**config.mk**
```make
export PLATFORM = ihp-sg13g2
export DESIGN_NAME = pipe_stage_reg
export DESIGN_NICKNAME = d
export VERILOG_FILES = /design/src/rtl/pipe_pkg.sv /design/src/rtl/pipe_skid_entry.sv /design/src/rtl/pipe_stage_reg.sv
export SDC_FILE = /design/constraint.sdc
export NUM_CORES = 1
export LEC_CHECK = 0
export ABC_AREA = 1
export BUFFER_PORTS_ARGS = -buffer_cell sg13g2_buf_2
export CORE_UTILIZATION = 30
export DETAILED_ROUTE_END_ITERATION = 16
export PLACE_DENSITY = 0.61
export SYNTH_ARGS = -nofsm -noshare
export SYNTH_HDL_FRONTEND = slang
export SYNTH_HIERARCHICAL = 1
export SYNTH_SLANG_ARGS = --single-unit
```
**constraint.sdc**
```tcl
create_clock -name clk_i -period 1.5 [get_ports clk_i]
set_input_delay 0.15 -clock clk_i [delete_from_list [all_inputs] [get_ports clk_i]]
set_output_delay 0.15 -clock clk_i [all_outputs]
set_load 0.05 [all_outputs]
```
**src/rtl/pipe_pkg.sv**
```systemverilog
// Shared definitions for the elastic pipeline stage register:
// occupancy width, control-field bit packing and entry operations.
package pipe_pkg;

   localparam int PIPE_OCC_W = 2;

   localparam int CTRL_REGWRITE  = 0;
   localparam int CTRL_MEMTOREG  = 1;
   localparam int CTRL_MEMREAD   = 2;
   localparam int CTRL_MEMWRITE  = 3;
   localparam int CTRL_BRANCH    = 4;
   localparam int CTRL_PREDICT   = 5;
   localparam int CTRL_ALUSRC    = 6;
   localparam int CTRL_ALUOP_LSB = 7;
   localparam int CTRL_ALUOP_MSB = 9;

   typedef enum logic [1:0] {
      ENT_HOLD,
      ENT_LOAD,
      ENT_POP,
      ENT_CLR
   } ent_op_e;

   function automatic logic [PIPE_OCC_W-1:0] occ_sum(
      input logic a,
      input logic b
   );
      return {1'b0, a} + {1'b0, b};
   endfunction

endpackage

```
**src/rtl/pipe_skid_entry.sv**
```systemverilog
// One stage entry: valid bit, control and data fields.
// Pop invalidates and zeroes control but keeps data; clear zeroes everything.
module pipe_skid_entry
   import pipe_pkg::*;
#(
   parameter int CTRL_W = 10,
   parameter int DATA_W = 128
) (
   input  logic              clk_i,
   input  logic              rst_n_i,
   input  ent_op_e           op_i,
   input  logic [CTRL_W-1:0] ctrl_i,
   input  logic [DATA_W-1:0] data_i,
   output logic              valid_o,
   output logic [CTRL_W-1:0] ctrl_o,
   output logic [DATA_W-1:0] data_o
);

   logic              r_valid;
   logic [CTRL_W-1:0] r_ctrl;
   logic [DATA_W-1:0] r_data;

   always_ff @(posedge clk_i or negedge rst_n_i) begin
      if (!rst_n_i) begin
         r_valid <= 1'b0;
         r_ctrl  <= '0;
         r_data  <= '0;
      end else begin
         case (op_i)
            ENT_LOAD: begin
               r_valid <= 1'b1;
               r_ctrl  <= ctrl_i;
               r_data  <= data_i;
            end
            ENT_POP: begin
               r_valid <= 1'b0;
               r_ctrl  <= '0;
            end
            ENT_CLR: begin
               r_valid <= 1'b0;
               r_ctrl  <= '0;
               r_data  <= '0;
            end
            default: ;
         endcase
      end
   end

   assign valid_o = r_valid;
   assign ctrl_o  = r_ctrl;
   assign data_o  = r_data;

endmodule

```
**src/rtl/pipe_stage_reg.sv**
```systemverilog
// Elastic pipeline register with valid/ready handshake and flush.
// Define PIPE_SKID_EN for a second (skid) entry that registers in_ready_o.
module pipe_stage_reg
   import pipe_pkg::*;
#(
   parameter int CTRL_W = 10,
   parameter int DATA_W = 128
) (
   input  logic                  clk_i,
   input  logic                  rst_n_i,
   input  logic                  flush_i,
   input  logic                  in_valid_i,
   output logic                  in_ready_o,
   input  logic [CTRL_W-1:0]     in_ctrl_i,
   input  logic [DATA_W-1:0]     in_data_i,
   output logic                  out_valid_o,
   input  logic                  out_ready_i,
   output logic [CTRL_W-1:0]     out_ctrl_o,
   output logic [DATA_W-1:0]     out_data_o,
   output logic [PIPE_OCC_W-1:0] occupancy_o
);

   ent_op_e           w_main_op;
   logic [CTRL_W-1:0] w_main_ctrl_in;
   logic [DATA_W-1:0] w_main_data_in;
   logic              w_main_valid;
   logic              w_acc;
   logic              w_del;

   assign w_acc = in_valid_i && in_ready_o;
   assign w_del = w_main_valid && out_ready_i;

`ifdef PIPE_SKID_EN
   ent_op_e           w_skid_op;
   logic              w_skid_valid;
   logic [CTRL_W-1:0] w_skid_ctrl;
   logic [DATA_W-1:0] w_skid_data;

   // Ready comes straight from the skid flop, never from out_ready_i.
   assign in_ready_o  = !w_skid_valid;
   assign occupancy_o = occ_sum(w_main_valid, w_skid_valid);

   always_comb begin
      w_main_op      = ENT_HOLD;
      w_main_ctrl_in = in_ctrl_i;
      w_main_data_in = in_data_i;
      w_skid_op      = ENT_HOLD;
      if (flush_i) begin
         w_main_op = ENT_CLR;
         w_skid_op = ENT_CLR;
      end else begin
         if (w_del && w_skid_valid) begin
            w_main_op      = ENT_LOAD;
            w_main_ctrl_in = w_skid_ctrl;
            w_main_data_in = w_skid_data;
            w_skid_op      = ENT_POP;
         end else if (w_acc && (!w_main_valid || w_del)) begin
            w_main_op = ENT_LOAD;
         end else if (w_del) begin
            w_main_op = ENT_POP;
         end
         if (w_acc && w_main_valid && !w_del) begin
            w_skid_op = ENT_LOAD;
         end
      end
   end

   pipe_skid_entry #(
      .CTRL_W (CTRL_W),
      .DATA_W (DATA_W)
   ) u_skid (
      .clk_i   (clk_i),
      .rst_n_i (rst_n_i),
      .op_i    (w_skid_op),
      .ctrl_i  (in_ctrl_i),
      .data_i  (in_data_i),
      .valid_o (w_skid_valid),
      .ctrl_o  (w_skid_ctrl),
      .data_o  (w_skid_data)
   );
`else
   assign in_ready_o  = !w_main_valid || out_ready_i;
   assign occupancy_o = occ_sum(w_main_valid, 1'b0);

   always_comb begin
      w_main_op      = ENT_HOLD;
      w_main_ctrl_in = in_ctrl_i;
      w_main_data_in = in_data_i;
      if (flush_i) begin
         w_main_op = ENT_CLR;
      end else if (w_acc) begin
         w_main_op = ENT_LOAD;
      end else if (w_del) begin
         w_main_op = ENT_POP;
      end
   end
`endif

   pipe_skid_entry #(
      .CTRL_W (CTRL_W),
      .DATA_W (DATA_W)
   ) u_main (
      .clk_i   (clk_i),
      .rst_n_i (rst_n_i),
      .op_i    (w_main_op),
      .ctrl_i  (w_main_ctrl_in),
      .data_i  (w_main_data_in),
      .valid_o (w_main_valid),
      .ctrl_o  (out_ctrl_o),
      .data_o  (out_data_o)
   );

   assign out_valid_o = w_main_valid;

endmodule

```
==> results_dict.tcl, run 1 <==
set metrics [dict create \
    critPathRequiredTime_ns 1.75 \
    relSlewSlack_pct 89.6 \
    antenna_found_initial 0 \
    timing.rr.start "u_main/valid_o$_DFFE_PN0P_" \
    clockPowerShare_pct 39.2 \
    routed_wl_um 32300 \
    timing.final.crit_period_ns 1.19 \
    yosys.cell_types.count 14 \
    ios 285 \
    start_util_pct 30.8 \
    post-synth-top-count-cell "nand2_1" \
    drv_fanout 1 \
    die_y_um 229 \
    grt_pass1_wl_um 48000 \
    worst_pin_slew_ns 0.261 \
    gp_congestion 0.550 \
    synth_nets 757 \
    status "complete, but fails checks" \
    drv_cap 0 \
    yosysSeqAreaShare_pct 60.6 \
    hold_start "flush_i" \
    comb_power_share_pct 13.5 \
    hold_violations 0 \
    rrSetupSlack_ns 0.31 \
    ys.flop_type "dfrbpq_1" \
    p_switching_mw 2.44 \
    worstPathArrival_ns 1.44 \
    violations "fanout limit" \
    finalCritPeriodShare_pct 79.5 \
    synth_seq_cells 139 \
    power_per_cell_area_nw_per_um2 663 \
    cts_buffers 49 \
    die_w_um 229 \
    vdd_drop_max_v 0.00750 \
    num_rows 50 \
    synthesis.area_um2 11200 \
    grt.overflow.total 0 \
    synth_top_cell_by_area "dfrbpq_1" \
    clk_latency_ns 0.36 \
    pwr-share-seq_pct 47.2 \
    drt_iter0_drc 329 \
    cts-root-buf "buf_8" \
    synthTopCellsByCount "nand2_1, dfrbpq_1, nand3_1" \
    p_sw_share_pct 21.1 \
    grt_start_max_net_pins 17 \
    vias 6164 \
    min_path_type "input port to register" \
    clock_sinks 139 \
    clock.fmax_mhz 839 \
    wl_per_cell_um 28.0 \
    clk_path_buf_depth 3 \
    p_total_mw 11.6 \
    hold_end "u_main/valid_o$_DFFE_PN0P_" \
    path_class "register to register" \
    dieArea_um2 52200 \
    path_clk_slew_ns 0.03 \
    cts_tree "done" \
    synth_warnings 4 \
    rsz0062_at_grt "no" \
    clock_skew_ns 0.00506 \
    yosysTopAreaCellShare_pct 60.6 \
    cp-start-kind "register" \
    fin_tns_setup_ns 0 \
    r2r_cells 7 \
    final_nets 1287 \
    internal_power_mw 9.16 \
    cp-end-kind "register" \
    portBuffers 283 \
    remaining_drc_errors 0 \
    grt_usage_pct 8.12 \
    p_leak_nw 1360 \
    core_um2 36500 \
    hold_depth 4 \
    antenna_left 0 \
    synthTopCellsByArea "dfrbpq_1, nand2_1, nand3_1" \
    syn2layout_area_growth_pct 55.8 \
    setup_violations 0 \
    grt_pass1_vias 6466 \
    routed_via_density 5.35 \
    rr_endpoint "u_main/ctrl_o[9]$_DFFE_PN0P_" \
    cts_resized 0 \
    firstDrtPassIters 5 \
    worstPathMaxFanout 8 \
    syn_inst 614 \
    drive_gt1_share_pct 32.0 \
    synth_area_per_cell_um2 18.3 \
    slew_viol_final 0 \
    n_antenna_cell 0 \
    taps 0 \
    dp_hpwl_um 23100 \
    htreeDepth 5 \
]
placed cells by master, fill, tap and decap left out:
master and n:
nand3_1 139, buf_16 16, inv_1 14, buf_8 40
nand2_1 277, inv_2 1, buf_1 75, buf_2 302
nor2_2 1, inv_4 2, dlygate4sd3_1 138, dfrbpq_1 139
a21oi_1 1, nand2_2 3, buf_4 4, tielo 1
final cells by class:
type                    count  area, um2
tie cells                   1       7.26
repair buffers            526       5760
fillers                  2012      19000
clock inverters            11       59.9
flip-flops and latches    139       6810
multi-input cells         421       3320
inverters                   6       45.4
clock buffers              49       1500
stage by stage:
step	util (%)	cell area, um2	setup slack, ns	hold slack (ns)	cells
after floorplan	-	11200	0.320	0.247	614
after global placement	37.5	13700	0.280	0.275	955
after detailed placement	37.5	13700	0.268	0.280	955
after CTS	48.0	17500	0.278	0.0345	1153
after global routing	48.0	17500	0.187	0.0431	1153
final	48.0	17500	0.308	0.0587	1153
metal layers:
layer / wire length, um / global-route usage [%] / vias to the layer above
Metal5: 0 / 0 / -
Metal4: 715 / 0.142 / 0
Metal1: - / - / 3156
Metal3: 14400 / 12.8 / 113
Metal2: 17100 / 20.3 / 2895
sequential cells by signal (all words and copies together), names as in the netlist:
signal and flops:
u_main/data_o 128, u_main/ctrl_o 10, u_main/valid_o 1
cells by family after synthesis:
kind of cell,synth area share (%)
simple gates,29.5
flops,60.6
buf+inv,9.78
compound gates,0.0807
other cells,0.0646
worst max-delay path, stage by stage (launching register included):
cell and delay [ns]:
dfrbpq_1 0.21, nand3_1 0.06, nand2_1 0.12, inv_2 0.16
buf_1 0.18, buf_1 0.17, nand3_1 0.12, nand2_1 0.06
power by group through the flow:
| stage | logic, mW | clock network (mW) | registers (mW) |
|---|---|---|---|
| after floorplan | 0.395 | 0 | 5.98 |
| after global placement | 1.34 | 0 | 5.51 |
| after detailed placement | 1.34 | 0 | 5.51 |
| after CTS | 1.57 | 4.61 | 5.48 |
| after global routing | 1.67 | 4.79 | 5.50 |
| final | 1.57 | 4.55 | 5.48 |
how the worst max path moves through the flow:
stage | startpoint | endpoint | depth (start not counted)
after floorplan | u_main/valid_o$_DFFE_PN0P_ | u_main/data_o[100]$_DFFE_PN0P_ | 9
after global placement | in_valid_i | u_main/data_o[72]$_DFFE_PN0P_ | 10
after detailed placement | in_valid_i | u_main/data_o[72]$_DFFE_PN0P_ | 10
after CTS | u_main/valid_o$_DFFE_PN0P_ | u_main/data_o[72]$_DFFE_PN0P_ | 8
after global routing | u_main/valid_o$_DFFE_PN0P_ | u_main/ctrl_o[9]$_DFFE_PN0P_ | 7
final | u_main/valid_o$_DFFE_PN0P_ | u_main/ctrl_o[9]$_DFFE_PN0P_ | 7
what timing repair did:
| action | in CTS | in global routing |
|---|---|---|
| hold endpoints to repair | 138 | 0 |
| endpoints found under the setup margin | 0 | 0 |
| hold buffers | 138 | 0 |
| setup buffers | 0 | 0 |
Power figures use the tool's default switching activity.
==> run 2, diff against run 1 <==
Settings changed: PLACE_DENSITY 0.61 to 0.63.
Clock period 1.5 ns to 1 ns, I/O delays scaled along.
==> run 2 against run 1 <==
  * Clock-buffer cell count unchanged
  * Utilization increased by 3.1 points
  * First-iteration DRC count increased by 10%
  * The run still ends with fanout limit unresolved
  * Clock skew decreased by 0.00092 ns
  * Via count increased by 1.4%
==> results_dict.tcl, run 2 (same netlist as run 1, synthesis figures left out) <==
set metrics [dict create \
    wl_per_cell_um 28.2 \
    finalCritPeriodShare_pct 93.7 \
    cp-start-kind "register" \
    clock.fmax_mhz 1070 \
    path_clk_slew_ns 0.03 \
    fill_cells 1956 \
    drv_fanout 1 \
    clock_sinks 139 \
    clock_skew_ns 0.00413 \
    worst_pin_slew_ns 0.207 \
    start_util_pct 30.8 \
    timing.final.crit_period_ns 0.937 \
    dieArea_um2 52200 \
    p_total_mw 17.7 \
    taps 0 \
    grt_usage_pct 8.16 \
    antenna_left 0 \
    setup_slack_ns 0.0629 \
    routed_wl_um 32900 \
    worstPathMaxFanout 8 \
    die_w_um 229 \
    hold_ws_ns 0.0644 \
    routed_via_density 5.37 \
    vdd_drop_max_v 0.0151 \
    final_cell_area_um2 18600 \
    remaining_drc_errors 0 \
    dp_hpwl_um 23500 \
    hold_violations 0 \
    dp_cells 964 \
    metal2_length_um 17500 \
    ios 285 \
    setup_violations 0 \
    slew_viol_final 0 \
    path_class "register to register" \
    dpl_cell_area_um2 14500 \
    fin_cells 1165 \
    portBuffers 283 \
    status "complete, but fails checks" \
    antenna_found_initial 0 \
    mostFrequentLayoutCells "buf_2, nand2_1, nand3_1, dlygate4sd3_1, dfrbpq_1" \
    fin_tns_setup_ns 0 \
    crit_path_frequent_cell "nand2_2" \
    min_path_type "input port to register" \
    grt_start_max_net_pins 17 \
    cts-root-buf "buf_8" \
    drt_iter0_drc 362 \
    worstPathArrival_ns 1.18 \
    critPathRequiredTime_ns 1.24 \
    gp_congestion 0.589 \
    relSlewSlack_pct 91.7 \
    power_per_cell_area_nw_per_um2 950 \
    p_leak_nw 1320 \
    core_um2 36500 \
    max_stage_delay_ns 0.19 \
    num_rows 50 \
    vias 6252 \
    wl_metal3_um 14900 \
    largest_reg_flops 128 \
    clk_latency_ns 0.36 \
    clk_path_buf_depth 3 \
    final_nets 1299 \
    rsz0062_at_grt "yes" \
    final_common_cell "buf_2" \
    cts_tree "done" \
    firstDrtPassIters 4 \
    grt_pass1_vias 6669 \
    htreeDepth 5 \
    slowest_stage "dfrbpq_2" \
    preCtsSetupSlack_ns 0.000900 \
    syn2layout_area_growth_pct 65.7 \
    route.metal4.wl_um 585 \
    die_y_um 229 \
    n_antenna_cell 0 \
    violations "fanout limit" \
    cp-end-kind "register" \
    final_util_pct 51.1 \
    cts_buffers 49 \
    crit_chain "nand2_2, nand2_2, nand2_2, buf_16, buf_4, buf_8, buf_8, nand3_1, nand2_1" \
    grt.overflow.total 0 \
    drv_cap 0 \
    grt_pass1_wl_um 48700 \
    drive_gt1_share_pct 37.2 \
]
-- run 2: cell count changes in the layout (fill, tap and decap cells not counted), sizes merged --
cell | before | now
buf | 437 | 448
dlygate4sd3 | 138 | 139
-- run 2: cell type report --
class | count | area, um2 | area share [%]
Multi-Input combinational cell | 421 | 3340 | 17.9
Clock inverter | 11 | 59.9 | 0.321
Clock buffer | 49 | 1500 | 8.07
Sequential cell | 139 | 6810 | 36.6
Inverter | 6 | 68.9 | 0.370
Timing Repair Buffer | 538 | 6840 | 36.7
Tie cell | 1 | 7.26 | 0.0390
-- run 2: worst paths after layout --
kind / from / end / slack [ns] / depth (start not counted)
max in group asynchronous: rst_n_i / u_main/data_o[13]$_DFFE_PN0P_ / 0.24 / 5
worst max-delay path: u_main/valid_o$_DFFE_PN0P_ / u_main/data_o[34]$_DFFE_PN0P_ / 0.06 / 9
worst min register to register: u_main/data_o[49]$_DFFE_PN0P_ / u_main/data_o[49]$_DFFE_PN0P_ / 0.29 / 2
min in group asynchronous: rst_n_i / u_main/data_o[103]$_DFFE_PN0P_ / 0.35 / 2
worst max register to register: u_main/valid_o$_DFFE_PN0P_ / u_main/data_o[34]$_DFFE_PN0P_ / 0.06 / 9
worst min-delay path: flush_i / u_main/valid_o$_DFFE_PN0P_ / 0.06 / 5
-- run 2: repair_timing --
action	CTS	global route
hold endpoints to repair	140	0
endpoints found under the setup margin	0	87
hold buffers	139	0
setup buffers	0	2
gates resized for setup	0	36
-- run 2: where the power goes --
part	internal, mW	switching (mW)
combinational	1.16	1.49
clock	4.77	2.06
sequential	8.06	0.164
total	14.0	3.72
-- run 2: per-layer routing --
| metal | GRT usage (%) | vias up | part of all wire (%) |
|---|---|---|---|
| Metal1 | - | 3194 | - |
| Metal2 | 19.9 | 2946 | 53 |
| Metal3 | 13.1 | 112 | 45 |
| Metal4 | 0.243 | 0 | 1.8 |
| Metal5 | 0 | - | 0 |
-- run 2: critical path: cells and delay by family, from the launching register on --
| family | cells | cell delay (ns) |
|---|---|---|
| buf+inv | 4 | 0.35 |
| flops | 1 | 0.19 |
| simple gates | 5 | 0.29 |
==> run 3, diff against run 2 <==
==> constraint.sdc (replaced) <==
create_clock -name clk_i -period 1 [get_ports clk_i]
set_input_delay 0.2 -clock clk_i [delete_from_list [all_inputs] [get_ports clk_i]]
set_output_delay 0.2 -clock clk_i [all_outputs]
set_load 0.05 [all_outputs]
==> run 3 against run 2 <==
  * Hold slack lost 0.042 ns
  * Register-to-register slack is essentially flat
  * Total power shrank 0.21%
  * Final area shrank 0.63%
  * Clock-buffer cell count is the same
  * The flow still finishes with violations (fanout limit)
  * Combinational power is essentially flat
  * Clock power is essentially flat
  * Routed wire length grew 0.22%
==> results_dict.tcl, run 3 (same netlist as run 1, synthesis figures left out) <==
set metrics [dict create \
    clock_skew_ns 0.00437 \
    crit_chain "nand2_2, buf_2, buf_8" \
    violations "fanout limit" \
    power_per_cell_area_nw_per_um2 955 \
    portBuffers 283 \
    grt_pass1_wl_um 48000 \
    antenna_found_initial 0 \
    die_w_um 229 \
    rr_endpoint "u_main/data_o[21]$_DFFE_PN0P_" \
    mostFrequentLayoutCells "buf_2, nand2_1, nand3_1" \
    vdd_drop_max_v 0.0222 \
    p_leak_nw 1320 \
    cts-root-buf "buf_8" \
    min_path_type "input port to register" \
    routed_wl_um 33000 \
    regArea_um2 6810 \
    drv_cap 0 \
    setup_violations 0 \
    clock.fmax_mhz 1010 \
    largest_reg_flops 128 \
    timing.final.crit_period_ns 0.994 \
    fill_cells 1985 \
    timing.rr.start "u_main/valid_o$_DFFE_PN0P_" \
    clock_sinks 139 \
    slew_viol_final 0 \
    taps 0 \
    grt_pass1_vias 6584 \
    routed_via_density 5.37 \
    path_clk_slew_ns 0.03 \
    wl_per_cell_um 28.4 \
    path_class "register to output port" \
    status "complete, but fails checks" \
    drt_iter0_drc 407 \
    cpLargestDelayFamily "flip-flops" \
    start_util_pct 30.8 \
    final_common_cell "buf_2" \
    num_rows 50 \
    dieArea_um2 52200 \
    multiInputGateArea_um2 3370 \
    critPathRequiredTime_ns 0.80 \
    vias 6232 \
    firstDrtPassIters 5 \
    cp-startpoint "u_main/valid_o$_DFFE_PN0P_" \
    clk_path_buf_depth 3 \
    hold_violations 0 \
    final_util_pct 50.8 \
    htreeDepth 5 \
    dp_cells 971 \
    syn2layout_area_growth_pct 64.7 \
    antenna_left 0 \
    hold_depth 3 \
    final_nets 1295 \
    worstPathArrival_ns 0.79 \
    hold_start "in_data_i[82]" \
    worstPathMaxFanout 5 \
    path_buf_inv 2 \
    rsz0062_at_grt "yes" \
    gp_congestion 0.585 \
    relSlewSlack_pct 90.6 \
    core_um2 36500 \
    clk_latency_ns 0.37 \
    cts_tree "done" \
    cp-start-kind "register" \
    metal2_length_um 17300 \
    wl_metal3_um 14700 \
    dp_hpwl_um 23300 \
    finalCritPeriodShare_pct 99.4 \
    r2r_cells 9 \
    grt_start_max_net_pins 17 \
    grt.overflow.total 0 \
    drv_fanout 1 \
    remaining_drc_errors 0 \
    worst_pin_slew_ns 0.236 \
    route.metal4.wl_um 980 \
    die_y_um 229 \
    slowest_stage "dfrbpq_2" \
    max_stage_delay_ns 0.20 \
    cp-end-kind "output port" \
    hold_end "u_main/data_o[82]$_DFFE_PN0P_" \
    grt_usage_pct 8.13 \
    drive_gt1_share_pct 37.8 \
    p_total_mw 17.7 \
    ios 285 \
    n_antenna_cell 0 \
    fin_cells 1161 \
    cts_buffers 49 \
    rrSetupSlack_ns 0.05 \
]
run 3: layout make-up:
cell class | instances | area share (%)
Timing Repair Buffer | 534 | 36.1
Multi-Input combinational cell | 421 | 18.2
Clock inverter | 11 | 0.323
Clock buffer | 49 | 8.13
Sequential cell | 139 | 36.8
Tie cell | 1 | 0.0392
Inverter | 6 | 0.392
run 3: worst max path at each step:
stage | end | depth (start not counted) | slack, ns
6_report | in_ready_o | 3 | 0.006
3_5_place_dp | u_main/data_o[53]$_DFFE_PN0P_ | 10 | -0.08
4_1_cts | in_ready_o | 3 | -0.03
5_1_grt | in_ready_o | 3 | -0.05
3_3_place_gp | u_main/data_o[53]$_DFFE_PN0P_ | 10 | -0.08
2_1_floorplan | u_main/data_o[10]$_DFFE_PN0P_ | 9 | -0.05
run 3: through the flow:
| stage | cell area, um2 | setup TNS, ns | setup WS [ns] | hold slack, ns |
|---|---|---|---|---|
| finish | 18500 | 0 | 0.00552 | 0.0229 |
| global route | 18500 | -0.103 | -0.0544 | 0.00363 |
| CTS | 18000 | -0.0259 | -0.0259 | 0.00128 |
| detailed placement | 14400 | -4.23 | -0.0845 | 0.276 |
| global placement | 14400 | -2.66 | -0.0767 | 0.275 |
| floorplan | 11300 | -5.85 | -0.0509 | 0.297 |
run 3: metal layers:
metal	track usage, %	share of wire [%]	up-vias
Metal5	0	0	-
Metal2	19.5	52	2901
Metal3	13.3	45	146
Metal1	-	-	3185
Metal4	0.352	3.0	0
run 3: timing repair:
item,in CTS,in global routing
gates resized for setup,5,58
setup buffers,1,4
endpoints found under the hold margin,124,1
endpoints found under the setup margin,2,94
hold buffers,124,1
pin swaps,0,7
run 3: tightest hold or removal path: stages:
cell and delay [ns]:
buf_2 0.06, nand3_1 0.04, nand2_1 0.05
run 3: report_power, final:
part           switching, mW  total (mW)  internal, mW
Sequential             0.166        8.23          8.06
Combinational           1.50        2.64          1.14
Clock                   2.03        6.80          4.77
Total                   3.70        17.7          14.0
